`src/rtl/cpu_pkg.sv`:
```
// Shared definitions for the five-stage pipeline:
// control-bundle layout and operand-forwarding select codes.
package cpu_pkg;

  localparam int REG_WRITE  = 0;
  localparam int MEM_READ   = 1;
  localparam int MEM_WRITE  = 2;
  localparam int MEM_TO_REG = 3;
  localparam int ALU_SRC    = 4;
  localparam int REG_DST    = 5;
  localparam int ALU_OP     = 6;
  localparam int ALU_OP_W   = 4;
  localparam int CTRL_W     = ALU_OP + ALU_OP_W;

  localparam logic [1:0] FWD_REG = 2'b00;
  localparam logic [1:0] FWD_EXM = 2'b01;
  localparam logic [1:0] FWD_MWB = 2'b10;

  typedef logic [CTRL_W-1:0] ctrl_t;

endpackage

```
`src/rtl/forward_unit.sv`:
```
// Operand forwarding select for one EX source register.
// EX/MEM wins over MEM/WB; register 0 is never forwarded.
module forward_unit
  import cpu_pkg::*;
#(
  parameter int RA_W = 5
) (
  input  logic            en,
  input  logic [RA_W-1:0] src,
  input  logic            exm_reg_write,
  input  logic [RA_W-1:0] exm_dest,
  input  logic            mwb_reg_write,
  input  logic [RA_W-1:0] mwb_dest,
  output logic [1:0]      sel
);

  logic exm_hit;
  logic mwb_hit;

  always_comb begin
    exm_hit = exm_reg_write & (|exm_dest)
            & (exm_dest == src);
    mwb_hit = mwb_reg_write & (|mwb_dest)
            & (mwb_dest == src);
    sel = FWD_REG;
    priority case (1'b1)
      !en:     sel = FWD_REG;
      exm_hit: sel = FWD_EXM;
      mwb_hit: sel = FWD_MWB;
      default: sel = FWD_REG;
    endcase
  end

endmodule

```
`src/rtl/id_ex_stage.sv`:
```
// ID/EX pipeline register with load-use bubble insertion,
// branch flush, forwarding selects and event counters.
module id_ex_stage
  import cpu_pkg::*;
#(
  parameter int WIDTH = 32,
  parameter int RA_W  = 5,
  parameter int CNT_W = 16
) (
  input  logic             clk,
  input  logic             rst_n,
  input  logic             id_valid,
  input  logic [WIDTH-1:0] id_pc,
  input  logic [WIDTH-1:0] id_rs_val,
  input  logic [WIDTH-1:0] id_rt_val,
  input  logic [WIDTH-1:0] id_imm,
  input  logic [RA_W-1:0]  id_rs,
  input  logic [RA_W-1:0]  id_rt,
  input  logic [RA_W-1:0]  id_dest,
  input  logic [CTRL_W-1:0] id_ctrl,
  input  logic             flush,
  input  logic             exm_reg_write,
  input  logic [RA_W-1:0]  exm_dest,
  input  logic             mwb_reg_write,
  input  logic [RA_W-1:0]  mwb_dest,
  output logic             stall_if_id,
  output logic             ex_valid,
  output logic [WIDTH-1:0] ex_pc,
  output logic [WIDTH-1:0] ex_rs_val,
  output logic [WIDTH-1:0] ex_rt_val,
  output logic [WIDTH-1:0] ex_imm,
  output logic [RA_W-1:0]  ex_rs,
  output logic [RA_W-1:0]  ex_rt,
  output logic [RA_W-1:0]  ex_dest,
  output logic [CTRL_W-1:0] ex_ctrl,
  output logic [1:0]       fwd_a_sel,
  output logic [1:0]       fwd_b_sel,
  output logic [CNT_W-1:0] stall_cnt,
  output logic [CNT_W-1:0] flush_cnt
);

  logic             valid_q, valid_d;
  logic [WIDTH-1:0] pc_q, pc_d;
  logic [WIDTH-1:0] rs_val_q, rs_val_d;
  logic [WIDTH-1:0] rt_val_q, rt_val_d;
  logic [WIDTH-1:0] imm_q, imm_d;
  logic [RA_W-1:0]  rs_q, rs_d;
  logic [RA_W-1:0]  rt_q, rt_d;
  logic [RA_W-1:0]  dest_q, dest_d;
  ctrl_t            ctrl_q, ctrl_d;
  logic [CNT_W-1:0] stall_cnt_q, stall_cnt_d;
  logic [CNT_W-1:0] flush_cnt_q, flush_cnt_d;
  logic             lu;
  logic             stall;

  always_comb begin
    // rt is compared even for I-type readers; extra stalls are harmless
    lu = id_valid & valid_q & ctrl_q[MEM_READ] & (|dest_q)
       & ((dest_q == id_rs) | (dest_q == id_rt));
    stall = lu & ~flush;

    pc_d     = id_pc;
    rs_val_d = id_rs_val;
    rt_val_d = id_rt_val;
    imm_d    = id_imm;
    rs_d     = id_rs;
    rt_d     = id_rt;
    dest_d   = id_dest;
    valid_d  = id_valid & ~flush & ~lu;
    ctrl_d   = valid_d ? id_ctrl : '0;

    stall_cnt_d = stall_cnt_q;
    if (stall && !(&stall_cnt_q))
      stall_cnt_d = stall_cnt_q + CNT_W'(1);

    flush_cnt_d = flush_cnt_q;
    if (flush && !(&flush_cnt_q))
      flush_cnt_d = flush_cnt_q + CNT_W'(1);
  end

  always_ff @(posedge clk or negedge rst_n) begin
    if (!rst_n) begin
      valid_q     <= 1'b0;
      pc_q        <= '0;
      rs_val_q    <= '0;
      rt_val_q    <= '0;
      imm_q       <= '0;
      rs_q        <= '0;
      rt_q        <= '0;
      dest_q      <= '0;
      ctrl_q      <= '0;
      stall_cnt_q <= '0;
      flush_cnt_q <= '0;
    end else begin
      valid_q     <= valid_d;
      pc_q        <= pc_d;
      rs_val_q    <= rs_val_d;
      rt_val_q    <= rt_val_d;
      imm_q       <= imm_d;
      rs_q        <= rs_d;
      rt_q        <= rt_d;
      dest_q      <= dest_d;
      ctrl_q      <= ctrl_d;
      stall_cnt_q <= stall_cnt_d;
      flush_cnt_q <= flush_cnt_d;
    end
  end

  forward_unit #(.RA_W(RA_W)) u_fwd_a (
    .en            (valid_q),
    .src           (rs_q),
    .exm_reg_write (exm_reg_write),
    .exm_dest      (exm_dest),
    .mwb_reg_write (mwb_reg_write),
    .mwb_dest      (mwb_dest),
    .sel           (fwd_a_sel)
  );

  forward_unit #(.RA_W(RA_W)) u_fwd_b (
    .en            (valid_q),
    .src           (rt_q),
    .exm_reg_write (exm_reg_write),
    .exm_dest      (exm_dest),
    .mwb_reg_write (mwb_reg_write),
    .mwb_dest      (mwb_dest),
    .sel           (fwd_b_sel)
  );

  assign stall_if_id = stall;
  assign ex_valid    = valid_q;
  assign ex_pc       = pc_q;
  assign ex_rs_val   = rs_val_q;
  assign ex_rt_val   = rt_val_q;
  assign ex_imm      = imm_q;
  assign ex_rs       = rs_q;
  assign ex_rt       = rt_q;
  assign ex_dest     = dest_q;
  assign ex_ctrl     = ctrl_q;
  assign stall_cnt   = stall_cnt_q;
  assign flush_cnt   = flush_cnt_q;

endmodule

```
`config.mk`:
```
export PLATFORM = ihp-sg13g2
export DESIGN_NAME = id_ex_stage
export DESIGN_NICKNAME = d
export VERILOG_FILES = /design/src/rtl/cpu_pkg.sv /design/src/rtl/forward_unit.sv /design/src/rtl/id_ex_stage.sv
export SDC_FILE = /design/constraint.sdc
export NUM_CORES = 1
export LEC_CHECK = 0
export BUFFER_PORTS_ARGS = -buffer_cell sg13g2_buf_2
export CAP_MARGIN = 20
export CORE_ASPECT_RATIO = 0.6
export CORE_UTILIZATION = 40
export CTS_CLUSTER_DIAMETER = 150
export CTS_CLUSTER_SIZE = 4
export DETAILED_ROUTE_END_ITERATION = 10
export PLACE_DENSITY = 0.74
export SLEW_MARGIN = 20
export SYNTH_ARGS = -nofsm -noshare
export SYNTH_HDL_FRONTEND = slang
export SYNTH_SLANG_ARGS = --single-unit
```
`constraint.sdc`:
```
create_clock -name clk -period 2.4 [get_ports clk]
set_input_delay 0.12 -clock clk [delete_from_list [all_inputs] [get_ports clk]]
set_output_delay 0.12 -clock clk [all_outputs]
set_load 0.005 [all_outputs]
```
==> results of run 1 <==
Yosys cell counts (all sizes together):
cell type    n  area, sq um
mux2         4         72.6
nand4       12          131
xnor2       14          203
a21o         3         38.1
inv         16         87.1
nor2b        2         18.1
a22oi        1         10.8
nand3       14          127
nor3        10         90.7
nand3b       1         12.7
o21ai        4         36.3
and2        10         90.7
xor2        38          552
and4         3         43.5
or4          3         43.5
a21oi        5         45.4
and3         2         25.4
or2          1         10.9
nand2b       3         27.2
nand2       12         90.7
nor2        24          181
nor4        15          185
buf          3         25.4
dfrbpq     186         9110
routing by layer:
layer	vias up	routed length, um
Metal5	-	0
Metal4	0	963
Metal3	110	13300
Metal2	2633	20200
Metal1	2658	-
power by group through the flow:
stage                     clock network [mW]  registers [mW]  logic, mW
after floorplan                            0            4.39     0.0713
after global placement                     0            4.39      0.376
after detailed placement                   0            4.40      0.384
after CTS                               2.97            4.37      0.542
after global routing                    3.13            4.39      0.592
final                                   2.97            4.38      0.554
per-stage QoR:
step | instance area, sq um | utilization (%)
after floorplan | 11300 | -
after global placement | 14700 | 53.1
after detailed placement | 14700 | 53.1
after CTS | 18800 | 67.8
after global routing | 18800 | 67.8
final | 18800 | 67.8
worst max-delay path: cells and delay by family (launching register included):
kind                   cells  cell delay [ps]
AO/OA/AOI/OAI              1              270
buffers and inverters      2              250
flip-flops                 1              210
AND/OR/NAND/NOR            3              410
flip-flops by register name (all words and copies together) (netlist names):
| register | flops |
|---|---|
| ex_rt | 5 |
| ex_dest | 5 |
| ex_rs | 5 |
| ex_imm | 32 |
| ex_rs_val | 32 |
| ex_valid | 1 |
| ex_ctrl | 10 |
| stall_cnt | 16 |
| flush_cnt | 16 |
| ex_pc | 32 |
| ex_rt_val | 32 |
final timing paths:
check                                end  slack (ps)  cells after the start
hold / removal                  ex_valid         170                      4
setup / recovery             stall_if_id         790                      6
hold reg to reg             stall_cnt[6]         290                      1
setup reg to reg            stall_cnt[7]         990                      6
min in group asynchronous  ex_rt_val[22]         380                      2
max in group asynchronous       ex_pc[2]        1170                      5
cell usage in the layout, fill, tap and decap left out, drive strengths merged, types with 2 or more instances in the layout:
| cell | instances |
|---|---|
| mux2 | 4 |
| inv | 22 |
| a21o | 3 |
| nand2 | 12 |
| xor2 | 38 |
| dlygate4sd3 | 155 |
| nand2b | 3 |
| buf | 443 |
| nor3 | 10 |
| nand3 | 14 |
| nor2 | 24 |
| xnor2 | 14 |
| and3 | 2 |
| and4 | 3 |
| and2 | 10 |
| nor2b | 2 |
| a21oi | 5 |
| nor4 | 15 |
| o21ai | 4 |
| nand4 | 12 |
| dfrbpq | 186 |
| or4 | 3 |
layout make-up:
cell class	instances	area, sq um	area share (%)
Sequential cell	186	9110	48.4
Timing Repair Buffer	549	6040	32.1
Multi-Input combinational cell	181	2040	10.8
Clock buffer	49	1500	8.00
Inverter	16	87.1	0.463
Clock inverter	6	32.7	0.174
logic make-up after synthesis:
family	share of synthesized area, %
DFF	80.9
and+or+nand+nor	9.57
AOI/OAI and AO/OA	1.16
xor gates and xnor gates	6.70
buffers and inverters	0.999
muxes	0.645
==> reports/metrics.cfg, run 1 <==
[run_status]
outcome = complete, but fails checks
violations = max-fanout violations

[yosys]
syn_area_per_cell_sq_um = 29.2
syn_inst = 386
ys_seq_elements = 186
yosysSeqAreaShare_pct = 80.9
syn_nets = 555
synth_cell_types = 28
syn_area_sq_mm = 0.0113
yosysWarnings = 1

[global_routing]
antenna_found_initial = 0
grt_most_used_layer = Metal2
grt_pass1_vias = 5823
use_metal4_pct = 0.505
grtUsageTotal_pct = 10.6
grt_overflow = 0
grt_pass1_wl_um = 48600
metal3_usage_pct = 15.0
grtUsagemetal2_pct = 28.7
grt_max_degree = 17

[pwr]
intPower_mw = 6.63
pwr-share-clk_pct = 37.6
power.density_mw_per_mm2 = 420
power_mw = 7.90
ir_drop_mv = 5.09
power_frac_comb_pct = 7.0
seqPwrFrac_pct = 55.4
p_switching_mw = 1.27
sw_frac_of_total_pct = 16.1
p_leak_nw = 761

[worst_hold_path]
hold_class = input pin to flip-flop
hp-start = id_valid

[routing]
wl_per_cell_um = 34.9
drt_iter0_markers = 277
vias = 5401
first_pass_iters = 4
route.detailed.drc = 0
vias_per_cell = 5.47
ant_nets = 0
drt_wl_total_um = 34500

[die]
die_w_um = 252
die_y_um = 165
rows = 34
start_util_pct = 40.6
taps = 0
io_pins = 360
core_sq_mm = 0.0278
dieArea_sq_mm = 0.0415

[final_layout]
drive_above_1_share_pct = 41.9
fin_nets = 1152
fin_cells = 987
syn2layout_area_growth_pct = 67.1
fillCellCount = 1150
insertedDiodeCount = 0

[clock_tree]
cts_tree = built
ctsHoldBuffers = 155
clock_sinks = 186
clkTransAtPathRegs_ps = 30
clock_latency_ps = 360
cts_setup_buffers = 0
h-tree-depth = 5
clk_path_buf_depth = 3
ctsRootBufferMaster = buf_8
cts_resized = 0
cts_buffers = 49

[placement]
pre_cts_slack_ps = 1020
place_inst = 777
hpwl_um = 23200
gp_congestion = 0.631
port_buffers = 359

[critical_path]
worstSetupEndpointType = output port
cp_slowest_stage_delay_ps = 270
path_cells = nor4_1 -> a21oi_1 -> nand2_2 -> buf_1 -> nor2_1 -> buf_2
crit_arrival_ps = 1490
r2r-start = ex_dest[4]
crit_start = ex_dest[4]
crit_fanout = 7
worstPathRequired_ps = 2280
crit_path_top_delay_cell = a21oi_1
worstSetupPathType = flip-flop to output port
start_kind = flip-flop

[sta]
holdWs_ps = 174
clock_skew_ps = 4.54
finalHoldViolCount = 0
grt_setup_unrepaired = no
drv_slew = 0
min_period_ps = 1610
maxClockFrequency_ghz = 0.620
fanout_violations = 1
setup_slack_ps = 788
worstMarginPinSlew_ps = 361
tns_ps = 0
min_period_over_period_pct = 67.2
final-setup-viol-count = 0
relSlewSlack_pct = 85.6

[flow_run]
drv_cap = 0

(Power assumes the default switching activity.)
==> run 2: changes to the inputs <==
Settings changed: PLACE_DENSITY 0.74 to 0.77.
Clock period 2.4 ns to 1.3 ns, I/O delays scaled along.
==> reports/metrics.cfg, run 2 (synthesis results as in run 1) <==
[final_layout]
syn2layout_area_growth_pct = 70.6
final_util_pct = 69.2  ; +1.4 points
multi_input_area_sq_mm = 0.00214  ; +5.3%
final_common_cell = buf_2
fin_nets = 1182  ; +2.6%
fillCellCount = 1066  ; -7.3%
seq_area_sq_mm = 0.00913  ; +0.22%
drive_above_1_share_pct = 44.7  ; +2.8 points
insertedDiodeCount = 0  ; unchanged
final_cell_area_sq_mm = 0.0192  ; +2.1%
final_cell_mix = buf_2, dfrbpq_1, dlygate4sd3_1, buf_1, xor2_1

[die]
taps = 0  ; unchanged
start_util_pct = 40.6  ; unchanged
die_w_um = 252  ; unchanged
io_pins = 360  ; unchanged
die_y_um = 165  ; unchanged
core_sq_mm = 0.0278  ; unchanged
rows = 34  ; unchanged
dieArea_sq_mm = 0.0415  ; unchanged

[critical_path]
critPathTopFamily = simple AND/OR/NAND/NOR gates
cp_slowest_stage_delay_ps = 200  ; -70 ps
crit_fanout = 2  ; -5
crit_arrival_ps = 1220  ; -270 ps
path_cells = buf_8 -> nand3_1 -> or4_1 -> nor4_2 -> buf_2
worstSetupPathType = flip-flop to output port
path_buf_inv = 2  ; unchanged
worstSetupEndpointType = output port
worstPathRequired_ps = 1240  ; -1040 ps
start_kind = flip-flop
crit_path_top_delay_cell = or4_1

[routing]
wl_per_cell_um = 38.9  ; +11%
vias = 5729  ; +6.1%
drt_wl_total_um = 39600  ; +15%
drt_iter0_markers = 331  ; +19%
route.detailed.drc = 0  ; unchanged
vias_per_cell = 5.63  ; +2.9%
first_pass_iters = 4  ; unchanged
ant_nets = 0  ; unchanged

[sta]
finalHoldViolCount = 0  ; unchanged
relSlewSlack_pct = 89.4  ; +3.8 points
min_period_ps = 1280
grt_setup_unrepaired = yes
worstMarginPinSlew_ps = 266  ; -94.7 ps
min_period_over_period_pct = 98.5
maxClockFrequency_ghz = 0.781
final-setup-viol-count = 0  ; unchanged
clock_skew_ps = 6.98  ; +2.44 ps
drv_slew = 0  ; unchanged
fanout_violations = 1  ; unchanged

[pwr]
power.density_mw_per_mm2 = 770  ; +83%
p_leak_nw = 756  ; -0.60%
ir_drop_mv = 9.10  ; +79%

[clock_tree]
clock_sinks = 186  ; unchanged
clkTransAtPathRegs_ps = 30  ; about the same
ctsRootBufferMaster = buf_8
clk_path_buf_depth = 3  ; unchanged
cts_buffers = 49  ; unchanged
clock_latency_ps = 370  ; about the same
cts_tree = built
h-tree-depth = 5  ; unchanged

[placement]
gp_congestion = 0.633  ; +0.36%
port_buffers = 359  ; unchanged
hpwl_um = 25300  ; +8.8%
placed_area_sq_mm = 0.0150  ; +1.4%

[global_routing]
antenna_found_initial = 0  ; unchanged
grt_overflow = 0  ; unchanged
grt_max_degree = 17  ; unchanged
grtUsageTotal_pct = 12.3  ; +1.7 points
grt_pass1_vias = 6200  ; +6.5%
grt_pass1_wl_um = 54600  ; +12%

[worst_hold_path]
hold_class = input pin to flip-flop

[flow_run]
drv_cap = 0  ; unchanged

[run_status]
outcome = complete, but fails checks
violations = max-fanout violations

-- run 2: final timing paths --
path / startpoint / depth (start not counted) / slack [ps] / end
worst max-delay path: ex_valid / 5 / 20 / fwd_b_sel[1]
worst min-delay path: id_valid / 5 / 30 / stall_cnt[11]
worst max register to register: ex_dest[2] / 7 / 30 / stall_cnt[4]
worst min register to register: flush_cnt[3] / 1 / 300 / flush_cnt[3]
max in group asynchronous: rst_n / 3 / 730 / ex_rt_val[18]
min in group asynchronous: rst_n / 2 / 60 / ex_imm[9]
-- run 2: final cells by class --
class                      count  area share [%]
clock buffer                  49            7.83
clock inverter                 6           0.170
inverter                      16           0.453
multi-input combinational    181            11.2
sequential                   186            47.5
timing repair buffer         579            32.9
-- run 2: metrics by stage --
step	total power, mW	TNS [ps]	setup slack, ps	cells	hold WS (ps)
floorplan	8.24	0	129	386	97.2
global placement	8.84	0	83.3	801	156
detailed placement	8.87	0	26.8	801	156
CTS	14.7	0	0.620	1012	45.2
global route	15.1	-219	-47.1	1017	20.0
finish	14.8	0	19.5	1017	34.7
-- run 2: what timing repair did --
item	in CTS	in global routing
cloned	0	0
setup endpoints to repair	5	22
resized for setup	10	18
hold buffers	154	0
pin swaps	4	14
setup buffers	2	5
hold endpoints to repair	157	0
-- run 2: routing by layer --
| metal | up-vias | wire length [um] | track usage [%] |
|---|---|---|---|
| Metal3 | 138 | 17700 | 19.7 |
| Metal4 | 2 | 1210 | 1.03 |
| Metal5 | - | 61 | 0 |
| Metal1 | 2713 | - | - |
| Metal2 | 2876 | 20600 | 29.7 |
-- run 2: power by group --
group	switching (mW)	internal [mW]	total, mW
Clock	1.94	3.67	5.61
Combinational	0.470	0.656	1.13
Sequential	0.124	7.95	8.07
-- run 2: worst reg2reg max path: cells and delay by family (launching register included) --
kind                   cells  stage delay (ps)
buffers and inverters      2              260
XOR/XNOR                   2              250
flip-flops                 1              200
AND/OR/NAND/NOR            2              330
AO/OA/AOI/OAI              1              120
